===== src/rtl/vslc_pkg.sv =====
// vslc_pkg: shared address width and goto handshake states for the VSLC prefetch path
package vslc_pkg;
    localparam int ADDR_W = 10;
    typedef enum logic [1:0] {
        GT_IDLE = 2'd0,
        GT_LOW  = 2'd1,
        GT_HIGH = 2'd2
    } gt_state_e;
endpackage


===== src/rtl/tt_um_jimktrains_vslc_prefetch_buffer_if.sv =====
// tt_um_jimktrains_vslc_prefetch_buffer_if: tagged byte stream from the prefetch FIFO head to the core
interface tt_um_jimktrains_vslc_prefetch_buffer_if #(
    parameter int ADDR_W = vslc_pkg::ADDR_W
);
    logic              out_valid;
    logic [7:0]        out_byte;
    logic [ADDR_W-1:0] out_addr;
    logic              out_ready;
    modport master(output out_valid, output out_byte, output out_addr, input out_ready);
    modport slave(input out_valid, input out_byte, input out_addr, output out_ready);
endinterface


===== src/rtl/tt_um_jimktrains_vslc_byte_fifo.sv =====
// tt_um_jimktrains_vslc_byte_fifo: small FIFO of address-tagged bytes with flush and occupancy count
module tt_um_jimktrains_vslc_byte_fifo #(
    parameter int DEPTH  = 4,
    parameter int ADDR_W = 10
) (
    input  logic                     clk,
    input  logic                     rst_n,
    input  logic                     push,
    input  logic                     pop,
    input  logic                     flush,
    input  logic [7:0]               din_byte,
    input  logic [ADDR_W-1:0]        din_addr,
    output logic [7:0]               head_byte,
    output logic [ADDR_W-1:0]        head_addr,
    output logic [$clog2(DEPTH):0]   count,
    output logic                     full,
    output logic                     empty
);
    localparam int PW = $clog2(DEPTH);
    localparam int CW = PW + 1;
    logic [7+ADDR_W:0] mem_q [DEPTH];
    logic [7+ADDR_W:0] mem_d [DEPTH];
    logic [PW-1:0]     wr_q, wr_d, rd_q, rd_d;
    logic [CW-1:0]     cnt_q, cnt_d;
    logic              do_push, do_pop;

    always_comb begin
        do_push = push && !flush;
        do_pop  = pop && !empty && !flush;
        mem_d   = mem_q;
        if (do_push) mem_d[wr_q] = {din_byte, din_addr};
        wr_d  = flush ? '0 : wr_q + PW'(do_push);
        rd_d  = flush ? '0 : rd_q + PW'(do_pop);
        cnt_d = flush ? '0 : cnt_q + CW'(do_push) - CW'(do_pop);
    end

    always_ff @(posedge clk or negedge rst_n) begin
        if (!rst_n) begin
            mem_q <= '{default: '0};
            wr_q  <= '0;
            rd_q  <= '0;
            cnt_q <= '0;
        end else begin
            mem_q <= mem_d;
            wr_q  <= wr_d;
            rd_q  <= rd_d;
            cnt_q <= cnt_d;
        end
    end

    assign {head_byte, head_addr} = mem_q[rd_q];
    assign count = cnt_q;
    assign full  = cnt_q == CW'(DEPTH);
    assign empty = cnt_q == '0;
endmodule


===== src/rtl/tt_um_jimktrains_vslc_prefetch_buffer.sv =====
// tt_um_jimktrains_vslc_prefetch_buffer: captures reader bytes by expected address, queues them for the core,
// throttles the reader with hold_n and drives goto_address/address on core jumps.
module tt_um_jimktrains_vslc_prefetch_buffer #(
    parameter int                    DEPTH      = 4,
    parameter int                    ADDR_W     = vslc_pkg::ADDR_W,
    parameter logic [ADDR_W-1:0]     RESET_ADDR = '0
) (
    input  logic                     clk,
    input  logic                     rst_n,
    input  logic                     spi_clk,
    input  logic                     read_ready,
    input  logic [7:0]               byte_read,
    input  logic [ADDR_W-1:0]        address_read,
    output logic                     hold_n,
    output logic                     goto_address,
    output logic [ADDR_W-1:0]        address,
    input  logic                     jump_req,
    input  logic [ADDR_W-1:0]        jump_addr,
    tt_um_jimktrains_vslc_prefetch_buffer_if.master out_if,
    output logic [$clog2(DEPTH):0]   count,
    output logic                     overflow
);
    import vslc_pkg::*;
    localparam int CW = $clog2(DEPTH) + 1;

    gt_state_e         st_q, st_d;
    logic              rr_q, spi_q, goto_q, goto_d, ovf_q, ovf_d;
    logic [ADDR_W-1:0] exp_q, exp_d, addr_q, addr_d;
    logic              capture, spi_neg, match, push, pop, full, empty;

    always_comb begin
        capture = read_ready && !rr_q && st_q == GT_IDLE;
        spi_neg = spi_q && !spi_clk;
        match   = capture && address_read == exp_q && !jump_req;
        pop     = out_if.out_valid && out_if.out_ready && !jump_req;
        push    = match && (!full || pop);
        exp_d   = jump_req ? jump_addr : push ? exp_q + 1'b1 : exp_q;
        addr_d  = jump_req ? jump_addr : addr_q;
        ovf_d   = ovf_q || (match && full && !pop);
        // goto_address rises and falls on successive SPI negedges so the reader samples a clean edge
        st_d    = jump_req ? GT_LOW
                : !spi_neg ? st_q
                : st_q == GT_LOW ? GT_HIGH
                : st_q == GT_HIGH ? GT_IDLE
                : st_q;
        goto_d  = jump_req ? 1'b0
                : (spi_neg && st_q == GT_LOW) ? 1'b1
                : (spi_neg && st_q == GT_HIGH) ? 1'b0
                : goto_q;
    end

    always_ff @(posedge clk or negedge rst_n) begin
        if (!rst_n) begin
            st_q   <= GT_IDLE;
            rr_q   <= 1'b0;
            spi_q  <= 1'b0;
            goto_q <= 1'b0;
            ovf_q  <= 1'b0;
            exp_q  <= RESET_ADDR;
            addr_q <= RESET_ADDR;
        end else begin
            st_q   <= st_d;
            rr_q   <= read_ready;
            spi_q  <= spi_clk;
            goto_q <= goto_d;
            ovf_q  <= ovf_d;
            exp_q  <= exp_d;
            addr_q <= addr_d;
        end
    end

    tt_um_jimktrains_vslc_byte_fifo #(.DEPTH(DEPTH), .ADDR_W(ADDR_W)) u_fifo (
        .clk       (clk),
        .rst_n     (rst_n),
        .push      (push),
        .pop       (pop),
        .flush     (jump_req),
        .din_byte  (byte_read),
        .din_addr  (address_read),
        .head_byte (out_if.out_byte),
        .head_addr (out_if.out_addr),
        .count     (count),
        .full      (full),
        .empty     (empty)
    );

    // one spare slot absorbs the byte already shifting when hold falls
    assign hold_n           = (count < CW'(DEPTH - 1)) || st_q != GT_IDLE;
    assign out_if.out_valid = !empty;
    assign goto_address     = goto_q;
    assign address          = addr_q;
    assign overflow         = ovf_q;
endmodule


===== src/flat_wrapper.sv =====
// flat-port wrapper written by rule: the top's interface ports become plain ports
module tt_um_jimktrains_vslc_prefetch_buffer_flat import vslc_pkg::*;
#(
    parameter int                    DEPTH      = 4,
    parameter int                    ADDR_W     = vslc_pkg::ADDR_W,
    parameter logic [ADDR_W-1:0]     RESET_ADDR = '0
)
  (clk, rst_n, spi_clk, read_ready, byte_read, address_read, hold_n, goto_address, address, jump_req, jump_addr, count, overflow, out_if_out_valid, out_if_out_byte, out_if_out_addr, out_if_out_ready);
  tt_um_jimktrains_vslc_prefetch_buffer_if #(.ADDR_W(ADDR_W)) out_if_i ();
  input  logic clk;
  input  logic rst_n;
  input  logic spi_clk;
  input  logic read_ready;
  input  logic [7:0] byte_read;
  input  logic [ADDR_W-1:0] address_read;
  output logic hold_n;
  output logic goto_address;
  output logic [ADDR_W-1:0] address;
  input  logic jump_req;
  input  logic [ADDR_W-1:0] jump_addr;
  output logic [$clog2(DEPTH):0] count;
  output logic overflow;
  output wire logic [$bits(out_if_i.out_valid)-1:0] out_if_out_valid;
  output wire logic [$bits(out_if_i.out_byte)-1:0] out_if_out_byte;
  output wire logic [$bits(out_if_i.out_addr)-1:0] out_if_out_addr;
  input wire logic [$bits(out_if_i.out_ready)-1:0] out_if_out_ready;
  assign out_if_out_valid = out_if_i.out_valid;
  assign out_if_out_byte = out_if_i.out_byte;
  assign out_if_out_addr = out_if_i.out_addr;
  assign out_if_i.out_ready = out_if_out_ready;
  tt_um_jimktrains_vslc_prefetch_buffer #(.DEPTH(DEPTH), .ADDR_W(ADDR_W), .RESET_ADDR(RESET_ADDR)) u_core (.clk(clk), .rst_n(rst_n), .spi_clk(spi_clk), .read_ready(read_ready), .byte_read(byte_read), .address_read(address_read), .hold_n(hold_n), .goto_address(goto_address), .address(address), .jump_req(jump_req), .jump_addr(jump_addr), .out_if(out_if_i), .count(count), .overflow(overflow));
endmodule

===== config.mk =====
export PLATFORM = ihp-sg13g2
export DESIGN_NAME = tt_um_jimktrains_vslc_prefetch_buffer_flat
export DESIGN_NICKNAME = d
export VERILOG_FILES = /design/src/rtl/vslc_pkg.sv /design/src/rtl/tt_um_jimktrains_vslc_prefetch_buffer_if.sv /design/src/rtl/tt_um_jimktrains_vslc_byte_fifo.sv /design/src/rtl/tt_um_jimktrains_vslc_prefetch_buffer.sv /design/src/flat_wrapper.sv
export SDC_FILE = /design/constraint.sdc
export NUM_CORES = 1
export LEC_CHECK = 0
export CAP_MARGIN = 20
export CORE_MARGIN = 20
export CORE_UTILIZATION = 65
export DETAILED_ROUTE_END_ITERATION = 8
export DONT_BUFFER_PORTS = 1
export HOLD_SLACK_MARGIN = 0.12
export PLACE_DENSITY = 0.85
export RECOVER_POWER = 25
export SLEW_MARGIN = 20
export SYNTH_ARGS = -nofsm -noshare
export SYNTH_HDL_FRONTEND = slang
export SYNTH_HIERARCHICAL = 1
export SYNTH_SLANG_ARGS = --single-unit
export TNS_END_PERCENT = 100

===== constraint.sdc =====
create_clock -name clk -period 4.06 [get_ports clk]
set_clock_uncertainty 0.2 [all_clocks]
set_input_delay 0.812 -clock clk [delete_from_list [all_inputs] [get_ports clk]]
set_output_delay 0.812 -clock clk [all_outputs]
set_load 0.02 [all_outputs]

* After elaboration in Yosys (flattened, before gate mapping)
Cells that the tools add are included.
W data, S select, Z words.
** Storage, ports and cells
- Register bits after elaboration :: 105
- Output and inout bits :: 35
- Logic and storage cells :: 80
** Operators by class
- Add/sub/neg operators :: 5
- Order comparisons :: 4
- Equality and inequality tests :: 4
- Muxes and demuxes :: 18
- Bitwise gates (word level) :: 2
- Reduce and logical (&&, ||, !) cells :: 33
** Operators with widths (count)
- $bwmux W72 :: 1
- $mux W18 :: 3
- $bmux W18 S2 :: 1
- $demux W18 S2 :: 1
- $mux W10 :: 2
- $logic_and A1 B1 Y1 :: 16
- $mux W2 :: 6
- $add A10 B1 Y10 const B :: 1
- $eq A10 B10 Y1 :: 1
- $ge A3 B3 Y1 const B :: 2
- $logic_not A1 Y1 :: 6
- $not A2 Y3 :: 2
- $reduce_bool A2 Y1 :: 3
- $reduce_bool A3 Y1 :: 2
- $add A2 B1 Y2 :: 2
- $add A3 B1 Y3 :: 1
- $eq A3 B3 Y1 const B :: 1
- $logic_not A3 Y1 :: 1
- $logic_or A1 B1 Y1 :: 3
- $lt A3 B1 Y1 const B :: 1
- $lt A3 B2 Y1 const B :: 1
- $mux W1 :: 3
- $mux W3 :: 1
- $sub A3 B1 Y3 :: 1
- 4 further kinds :: 4

* Depth between registers and ports, before layout
Gate-level depths: netlist of run 1.
- Word-level depth :: 10
- Gate-level depth with buffers :: 11
- Depth with buffers taken out :: 9

* By module
Netlist of run 1, hierarchy kept.
** By module, submodules not included
- tt_um_jimktrains_vslc_byte_fifo :: instances 1, cells an instance 224, area an instance 6671.5 um^2, sequential area each 3870.1 um^2
- tt_um_jimktrains_vslc_prefetch_buffer :: instances 1, cells an instance 147, area an instance 2550.8 um^2, sequential area each 1273.7 um^2

* Least setup slack after synthesis of run 1
Ideal clock, no wire load.
- Path kind :: input-to-reg
- From :: input jump_req
- To :: register u_core/u_fifo/mem_q[10] (netlist name)
- Library setup time :: 122 ps
- Arrival :: 2194 ps
- Path slack :: 1545 ps
- Stages on the path :: 11
- Buffers on the path :: 4
- Path through :: buf_8 > nor4_2 > nand4_1 > nor3_1 > nor2b_1 > buf_8 > nand3b_1 > nor2_2 > buf_8 > buf_16 > mux2_1
** Between the ends
- Longest elaborated chain between the ends :: 5
- Elaborated cells on any way between the ends :: 6
** Ends and longest elaborated chain
- start, declared :: RTL line flat_wrapper.sv:19 : input logic jump_req;
- $logic_not A1 Y1 (*) :: RTL line tt_um_jimktrains_vslc_prefetch_buffer.sv:34, tt_um_jimktrains_vslc_prefetch_buffer.sv:35
- $logic_and A1 B1 Y1 :: RTL line tt_um_jimktrains_vslc_prefetch_buffer.sv:35 : pop = out_if.out_valid && out_if.out_ready && !jump_req;
- $logic_or A1 B1 Y1 :: RTL line tt_um_jimktrains_vslc_prefetch_buffer.sv:36 : push = match && (!full || pop);
- $logic_and A1 B1 Y1 (*) :: RTL line tt_um_jimktrains_vslc_prefetch_buffer.sv:36
- via u_core.push :: RTL line tt_um_jimktrains_vslc_prefetch_buffer.sv:29 : logic capture, spi_neg, match, push, pop, full, empty;
- $logic_and A1 B1 Y1 (*) :: RTL line tt_um_jimktrains_vslc_byte_fifo.sv:28 : do_push = push && !flush;
- end signal, assigned :: RTL line tt_um_jimktrains_vslc_byte_fifo.sv:44 : mem_q <= mem_d;
- end, declared :: RTL line tt_um_jimktrains_vslc_byte_fifo.sv:21 : logic [7+ADDR_W:0] mem_q [DEPTH];
Mark *: on every way through the listed nets, which the timed path passes. The rest lies on a longest branch.
A chain may end at the register's enable or synchronous reset.

* Worst setup path in the final report of run 1
- From :: register u_core.u_fifo.rd_q[0]
- To :: output out_if_out_byte[6]
** Between the ends
- Longest elaborated chain between the ends :: 4
** Ends and longest elaborated chain
- start, declared :: RTL line tt_um_jimktrains_vslc_byte_fifo.sv:23 : logic [PW-1:0] wr_q, wr_d, rd_q, rd_d;
- start signal, assigned :: RTL line tt_um_jimktrains_vslc_byte_fifo.sv:46 : rd_q <= rd_d;
- $not A2 Y3 (not written as such) :: RTL line tt_um_jimktrains_vslc_byte_fifo.sv:51 : assign {head_byte, head_addr} = mem_q[rd_q];
- $bmux W18 S2 :: RTL line tt_um_jimktrains_vslc_byte_fifo.sv:51
- $mux W18 (not written as such) (2 in a row) :: RTL line tt_um_jimktrains_vslc_byte_fifo.sv:51
- end, declared :: RTL line flat_wrapper.sv:24 : output wire logic [$bits(out_if_i.out_byte)-1:0] out_if_out_byte;
No other way between the ends. The select of a mux whose other input is x is not followed.

==> reports/qor.yml, run 1 <==
yosys:
  synthFlopType: "dfrbpq_1"
  yosysWarningCount: 5
  synth_cell_types: 31
  postSynthCellCount: 371
  syn_nets: 405
  synth_seq_area_share_pct: 55.78
  ys_ff_latch: 105
  syn_area_um2: 9223
  syn_area_per_cell_um2: 24.86
sta:
  finalHoldViolCount: 0
  hold_ws_ns: 0.1168
  timing.fmax_mhz: 382.6
  rsz0062_at_grt: "no"
  totalNegativeSetupSlack_ns: 0
  fin_crit_ns: 2.614
  setup_ws_ns: 1.446
  max_slew_margin_pct: 79.42
  drv_fanout: 1
  finalCritPeriodShare_pct: 64.38
  drv_slew: 0
  tightest_slew_ns: 0.5161
  setup_viol: 0
die:
  die_w_um: 159.1
  fp-row-count: 30
  tapCellCount: 0
  initial_core_util_pct: 68.60
  core-area_um2: 13440
  io_pins: 69
  die-area_um2: 25320
  dieHeight_um: 159.1
pwr:
  p_sw_mw: 0.2865
  pwr-share-seq_pct: 70.9
  p_clk_share_pct: 27.1
  p_total_mw: 2.028
  internal_power_mw: 1.741
  swShare_pct: 14.13
  max-vdd-ir-drop_mv: 3.447
  power_frac_comb_pct: 2.0
  leakagePower_nw: 320.4
  p_per_area_nw_per_um2: 217.4
final_layout:
  final_util_pct: 69.39
  synthToLayoutAreaGrowth_pct: 1.161
  n_fill_cell: 533
  drive_gt1_share_pct: 7.417
  layout_commonest_cell: "dfrbpq_1"
  antenna_cells: 0
  mostFrequentLayoutCells: "105 x dfrbpq_1, 79 x mux2_1, 23 x inv_1"
  stdcell_count: 391
  final_design_area_no_fill_um2: 9330
  final_nets: 420
routing:
  dr.max_layer_used: "Metal4"
  wl_metal2_um: 7845
  wl_metal3_um: 6385
  via_per_inst: 7.614
  drtIter0Drc: 162
  wire_per_inst_um: 36.86
  drtPass1Iterations: 4
  ant_nets: 0
  vias: 2977
  dr_wl_metal4_um: 181
  wirelength_um: 14410
  drcViolationCount: 0
clock_tree:
  cts_resized: 0
  cts_buffer_depth: 2
  clock_latency_ns: 0.35
  cts_setup_buffers: 0
  hold_buffers: 0
  clk_pin_slew_ns: 0.04
  htreeDepth: 4
  root_buffer: "buf_4"
  cts_inserted_buffers: 17
  cts.sinks: 105
  cts_tree: "built"
placed_design:
  pre_cts_slack_ns: 1.259
  place_congestion: 0.5150
  dpl-instance-area_um2: 8900
  port_buffers: 0
  dp_hpwl_um: 10420
  dp_cells: 367
outcome:
  outcome: "finished with violations"
  violations: "fanout limit"
setup_path:
  required_ns: 3.05
  cp-start-kind: "flip-flop"
  cp-end-kind: "output port"
  cp_max_fo: 6
  path_class: "reg2out"
  cp.arrival_ns: 1.60
flow_run:
  max_cap_violations: 0
grt:
  grt_pass1_vias: 3169
  grt_antenna_before_repair: 0
  grt_pass1_wl_um: 22590
  grt_max_degree: 106
  grt_use_total_pct: 7.885
  grt_overflow: 0
hold_path:
  hp-class: "reg2reg"
synthesized netlist by cell type, types with 5 or more instances:
cell type / count / area [µm²]
mux4_1: 18 / 685.8
inv_1: 16 / 87.09
nand3_1: 8 / 72.58
mux2_2: 5 / 99.79
buf_1: 5 / 36.29
nand2_1: 11 / 79.83
a22oi_1: 9 / 97.64
and2_1: 6 / 54.43
o21ai_1: 10 / 90.72
mux2_1: 79 / 1433
dfrbpq_1: 105 / 5144
nor2_1: 15 / 108.9
a21oi_1: 8 / 72.58
xnor2_1: 16 / 232.2
nand4_1: 6 / 65.32
buf_8: 8 / 188.7
nor3_1: 6 / 54.43
nor2b_1: 8 / 72.58
power by group through the flow:
stage	Clock, mW	Combinational (mW)	Sequential [mW]
CTS	0.554	0.0390	1.44
global placement	0	0.0365	1.45
floorplan	0	0.0381	1.45
detailed placement	0	0.0387	1.45
global route	0.590	0.0438	1.44
finish	0.550	0.0398	1.44
state kept, by name, indices dropped and copies added (netlist names):
name / flops
u_core/u_fifo/wr_q: 2
u_core/u_fifo/count: 3
u_core/spi_q: 1
u_core/goto_address: 1
u_core/address: 10
u_core/rr_q: 1
u_core/exp_q: 10
u_core/overflow: 1
u_core/st_q: 2
u_core/u_fifo/rd_q: 2
u_core/u_fifo/mem_q: 72
critical path, stage by stage (launching register included):
cell and delay (ns):
dfrbpq_1 0.32, buf_1 0.28, buf_1 0.29, mux4_1 0.37
layer usage:
metal	global-route usage [%]	up-vias
Metal1	-	1476
Metal2	20.27	1445
Metal3	12.22	56
Metal4	0	0
Metal5	0	-
final cells by class:
type	count	area (µm²)	area share [%]
Sequential cell	105	5144	55.13
Inverter	16	87.09	0.9335
Clock buffer	17	391.9	4.201
Clock inverter	7	38.10	0.4084
Multi-Input combinational cell	230	3553	38.08
Timing Repair Buffer	16	116.1	1.245
logic make-up (layout without fill, tap and decap cells):
group / count (synthesis) / count (layout) / share of synthesized area, %
XOR/XNOR: 16 / 16 / 2.518
AO/OA/AOI/OAI: 30 / 30 / 3.243
flip-flops: 105 / 105 / 55.78
AND/OR/NAND/NOR: 82 / 82 / 8.696
buffers and inverters: 36 / 56 / 5.706
multiplexers: 102 / 102 / 24.06
worst paths after layout:
path | slack (ns) | from | endpoint | cells past startpoint
worst max-delay path | 1.45 | u_core/u_fifo/rd_q[0]$_DFF_PN0_ | out_if_out_byte[6] | 3
worst min-delay path | 0.12 | u_core/u_fifo/mem_q[39]$_DFFE_PN0P_ | u_core/u_fifo/mem_q[39]$_DFFE_PN0P_ | 1
worst max register to register | 1.83 | u_core/exp_q[1]$_DFFE_PN0P_ | u_core/u_fifo/mem_q[7]$_DFFE_PN0P_ | 8
worst min register to register | 0.12 | u_core/u_fifo/mem_q[39]$_DFFE_PN0P_ | u_core/u_fifo/mem_q[39]$_DFFE_PN0P_ | 1
max in group asynchronous | 3.22 | rst_n | u_core/u_fifo/mem_q[37]$_DFFE_PN0P_ | 0
min in group asynchronous | 0.38 | rst_n | u_core/u_fifo/mem_q[9]$_DFFE_PN0P_ | 0
Power figures use the tool's default switching activity.
==> run 2, diff against run 1 <==
- CORE_UTILIZATION: 65 -> 56
- PLACE_DENSITY: 0.85 -> 0.78
- clock period: 4.06 -> 2.1 ns (I/O delays scaled with it)
==> reports/qor.yml, run 2 (synthesized netlist as in run 1, its figures left out) <==
final_layout:
  drive_gt1_share_pct: 9.339
  largest_reg_flops: 72
  final_design_area_no_fill_um2: 10060
  mostFrequentLayoutCells: "105 x dfrbpq_1, 79 x mux2_1, 33 x dlygate4sd3_1"
  layout_commonest_cell: "dfrbpq_1"
  final_util_pct: 62.93
  final_nets: 468
  synthToLayoutAreaGrowth_pct: 9.089
  largest-register: "u_core/u_fifo/mem_q"
die:
  core-area_um2: 15990
  die-area_um2: 28340
  tapCellCount: 0
  die_w_um: 168.3
  dieHeight_um: 168.3
  io_pins: 69
  initial_core_util_pct: 57.69
  fp-row-count: 33
sta:
  drv_slew: 0
  timing.fmax_mhz: 517.0
  max_slew_margin_pct: 53.43
  setup_ws_ns: 0.1656
  drv_fanout: 3
  finalCritPeriodShare_pct: 92.11
  tightest_slew_ns: 1.168
  setup_viol: 0
  rsz0062_at_grt: "no"
  fin_crit_ns: 1.934
  totalNegativeSetupSlack_ns: 0
  finalHoldViolCount: 0
grt:
  grt_pass1_wl_um: 23220
  grt_overflow: 0
  grt_pass1_vias: 3280
  grt_max_degree: 106
  grt_use_total_pct: 7.300
  grt_antenna_before_repair: 0
pwr:
  leakagePower_nw: 443.5
  max-vdd-ir-drop_mv: 3.390
  p_per_area_nw_per_um2: 396.8
  p_total_mw: 3.992
outcome:
  violations: "fanout limit"
  outcome: "finished with violations"
placed_design:
  pre_cts_slack_ns: 0.006406
  dpl-instance-area_um2: 9028
  port_buffers: 0
  place_congestion: 0.5056
  dp_hpwl_um: 10360
setup_path:
  cpMaxStageDelayCell: "dfrbpq_1"
  cp_max_fo: 8
  cp-start-kind: "flip-flop"
  cp-end-kind: "flip-flop"
  slowest_delay_ns: 0.25
  cp.arrival_ns: 1.96
  path_class: "reg2reg"
  required_ns: 2.12
  crit_chain: "xnor2_1 > nand4_1 > nor3_1 > nor2b_2 > nand3b_1 > nor2_2 > buf_8 > mux2_2"
flow_run:
  max_cap_violations: 0
routing:
  drtIter0Drc: 193
  vias: 3164
  ant_nets: 0
  wirelength_um: 15320
  drtPass1Iterations: 4
  drcViolationCount: 0
  wire_per_inst_um: 34.75
  via_per_inst: 7.175
clock_tree:
  htreeDepth: 4
  clock_latency_ns: 0.34
  cts.sinks: 105
  cts_resized: 0
  cts_inserted_buffers: 17
  clk_pin_slew_ns: 0.04
  cts_buffer_depth: 2
  cts_tree: "built"
  root_buffer: "buf_4"
hold_path:
  hp-class: "reg2reg"
-- run 2: path summary, 6_finish.rpt --
path,endpoint,start,depth (start not counted),slack (ns)
worst min register to register,u_core/u_fifo/mem_q[18]$_DFFE_PN0P_,u_core/u_fifo/mem_q[18]$_DFFE_PN0P_,1,0.12
worst max-delay path,u_core/u_fifo/mem_q[2]$_DFFE_PN0P_,u_core/exp_q[1]$_DFFE_PN0P_,8,0.17
min in group asynchronous,u_core/exp_q[7]$_DFFE_PN0P_,rst_n,1,0.87
max in group asynchronous,u_core/exp_q[0]$_DFFE_PN0P_,rst_n,1,0.55
worst min-delay path,u_core/u_fifo/mem_q[18]$_DFFE_PN0P_,u_core/u_fifo/mem_q[18]$_DFFE_PN0P_,1,0.12
worst max register to register,u_core/u_fifo/mem_q[2]$_DFFE_PN0P_,u_core/exp_q[1]$_DFFE_PN0P_,8,0.17
-- run 2: area by class of cell --
cell class	instances	area, µm²
fill	716	5926
clock inverter	7	38.10
inverter	16	87.09
sequential	105	5144
timing repair buffer	64	832.8
antenna	2	10.89
multi-input combinational	230	3556
clock buffer	17	391.9
-- run 2: metal layers --
layer / global-route usage (%) / wire length (µm) / vias to the layer above
Metal5: 0 / 0 / -
Metal3: 11.80 / 7178 / 53
Metal2: 18.14 / 7845 / 1533
Metal4: 0 / 299 / 0
Metal1: - / - / 1578
-- run 2: report_power, final --
part           total (mW)  internal, mW  switching [mW]
Combinational       0.161        0.0763          0.0848
Clock                1.05         0.585           0.464
Sequential           2.78          2.74          0.0405
-- run 2: critical path, delay by kind of cell (launching register included) --
kind / cells / cell delay (ns)
multiplexers: 1 / 0.18
AND/OR/NAND/NOR: 5 / 0.87
flip-flops: 1 / 0.25
XOR/XNOR: 1 / 0.19
buffers and inverters: 1 / 0.14
-- run 2: repair_timing --
| action | 4_1_cts | 5_1_grt |
|---|---|---|
| hold buffers | 31 | 3 |
| hold endpoints to repair | 210 | 89 |
| setup buffers | 0 | 0 |
-- run 2: per-stage QoR --
step	instances	hold slack [ns]
after floorplan	371	0.09848
after global placement	375	0.1083
after detailed placement	375	0.1105
after CTS	430	0.04243
after global routing	439	0.1276
final	441	0.1169
==> run 3, diff against run 2 <==
- CORE_UTILIZATION: 56 -> 40
- MAX_ROUTING_LAYER: not set -> Metal4
- PLACE_DENSITY: 0.78 -> not set
==> reports/qor.yml, run 3 (synthesized netlist as in run 1, its figures left out) <==
final_layout:
  regArea_um2: 5144
  largest-register: "u_core/u_fifo/mem_q"
  synthToLayoutAreaGrowth_pct: 15.70
  mostFrequentLayoutCells: "105 x dfrbpq_1, 79 x mux2_1, 47 x dlygate4sd3_1"
  final_nets: 490
  drive_gt1_share_pct: 8.460
  antenna_cells: 0
  final_util_pct: 47.72
  multi_input_area_um2: 3556
  n_fill_cell: 1215
  largest_reg_flops: 72
  layout_commonest_cell: "dfrbpq_1"
sta:
  setup_viol: 0
  drv_slew: 0
  rsz0062_at_grt: "no"
  max_slew_margin_pct: 82.99
  finalHoldViolCount: 0
  timing.fmax_mhz: 523.2
  fin_crit_ns: 1.911
  finalCritPeriodShare_pct: 91.01
  totalNegativeSetupSlack_ns: 0
  tightest_slew_ns: 0.4265
  drv_fanout: 1
setup_path:
  worstSetupEndpoint: "u_core/u_fifo/mem_q[46]$_DFFE_PN0P_"
  ff2ff_path_depth: 8
  critPathTopFamily: "simple AND/OR/NAND/NOR gates"
  cp_max_fo: 7
  cp-end-kind: "flip-flop"
  timing.rr.start: "u_core/exp_q[4]$_DFFE_PN0P_"
  slowest_delay_ns: 0.23
  startpoint: "u_core/exp_q[4]$_DFFE_PN0P_"
  worst-r2r-setup-slack_ns: 0.19
  path_class: "reg2reg"
  required_ns: 2.07
  cp.arrival_ns: 1.89
  crit_buf_inv: 1
  cpMaxStageDelayCell: "dfrbpq_1"
  cp-start-kind: "flip-flop"
  crit_chain: "xnor2_1 > nand4_1 > nor3_1 > nor2b_2 > nand3b_1 > nor2_2 > buf_2 > mux2_1"
  crit_cells: 8
  rr_endpoint: "u_core/u_fifo/mem_q[46]$_DFFE_PN0P_"
die:
  core-area_um2: 22360
  io_pins: 69
  die-area_um2: 36800
  dieHeight_um: 191.8
  initial_core_util_pct: 41.24
  fp-row-count: 39
  tapCellCount: 0
  die_w_um: 191.8
pwr:
  leakagePower_nw: 811.1
  max-vdd-ir-drop_mv: 6.781
  p_total_mw: 4.665
  p_per_area_nw_per_um2: 437.2
routing:
  ant_nets: 0
  vias: 3154
  wire_per_inst_um: 36.93
  via_per_inst: 6.842
  drtIter0Drc: 131
  wirelength_um: 17030
  drcViolationCount: 0
  drtPass1Iterations: 4
grt:
  grt_pass1_vias: 3369
  grt_use_total_pct: 8.430
  grt_overflow: 0
  grt_antenna_before_repair: 0
  grt_pass1_wl_um: 24820
  grt_max_degree: 56
clock_tree:
  cts_setup_buffers: 0
  clk_pin_slew_ns: 0.03
  cts_inserted_buffers: 17
  cts_buffer_depth: 2
  cts.sinks: 105
  cts_tree: "built"
  htreeDepth: 4
  clock_latency_ns: 0.29
  root_buffer: "buf_8"
placed_design:
  place_congestion: 0.6487
  port_buffers: 0
  dp_hpwl_um: 10880
flow_run:
  max_cap_violations: 0
hold_path:
  hp-class: "in2async"
outcome:
  violations: "fanout limit"
  outcome: "finished with violations"
run 3: worst reg2reg max path: cells and delay by family, from the launching register on:
family	cells	stage delay, ns
simple gates	5	0.85
flops	1	0.23
mux	1	0.20
buf+inv	1	0.19
xor+xnor	1	0.13
run 3: report_power, final:
part / total [mW] / internal (mW) / switching [mW]
Sequential: 2.78 / 2.74 / 0.0398
Combinational: 0.159 / 0.0824 / 0.0770
Clock: 1.72 / 1.15 / 0.571
Total: 4.66 / 3.98 / 0.688
run 3: area by class of cell:
type | instances | share of cell area [%]
Clock buffer | 17 | 7.023
Sequential cell | 105 | 48.21
Timing Repair Buffer | 86 | 10.27
Multi-Input combinational cell | 230 | 33.33
Inverter | 16 | 0.8162
Clock inverter | 7 | 0.3571
run 3: how the worst min path moves through the flow:
| stage | start | end | cells past startpoint |
|---|---|---|---|
| after detailed placement | u_core/u_fifo/mem_q[68]$_DFFE_PN0P_ | u_core/u_fifo/mem_q[68]$_DFFE_PN0P_ | 1 |
| after CTS | rst_n | u_core/u_fifo/mem_q[7]$_DFFE_PN0P_ | 0 |
| after global routing | rst_n | u_core/u_fifo/mem_q[24]$_DFFE_PN0P_ | 0 |
| after floorplan | u_core/u_fifo/mem_q[36]$_DFFE_PN0P_ | u_core/u_fifo/mem_q[36]$_DFFE_PN0P_ | 1 |
| after global placement | u_core/u_fifo/mem_q[70]$_DFFE_PN0P_ | u_core/u_fifo/mem_q[70]$_DFFE_PN0P_ | 1 |
| final | rst_n | u_core/u_fifo/mem_q[24]$_DFFE_PN0P_ | 0 |
run 3: metrics by stage:
stage | instances | hold slack [ns] | cell area (µm²) | setup slack [ns]
finish | 461 | 0.04805 | 10670 | 0.1888
global route | 461 | 0.1221 | 10670 | 0.04605
CTS | 444 | 0.1202 | 10530 | 0.02735
detailed placement | 375 | 0.1091 | 9007 | -0.005369
global placement | 375 | 0.1079 | 9007 | 0.05177
floorplan | 371 | 0.09848 | 9226 | 0.01664
run 3: what timing repair did:
| action | 4_1_cts | 5_1_grt |
|---|---|---|
| gates resized for setup | 0 | 0 |
| hold buffers | 45 | 2 |
| endpoints found under the hold margin | 151 | 4 |
run 3: per-layer routing:
| metal | GRT usage, % | part of all wire (%) | routed length (µm) | up-vias |
|---|---|---|---|---|
| Metal3 | 10.33 | 47 | 8015 | 30 |
| Metal2 | 14.40 | 51 | 8750 | 1509 |
| Metal4 | 0 | 1.5 | 259 | 0 |
| Metal1 | - | - | - | 1615 |
| Metal5 | - | 0 | 0 | - |
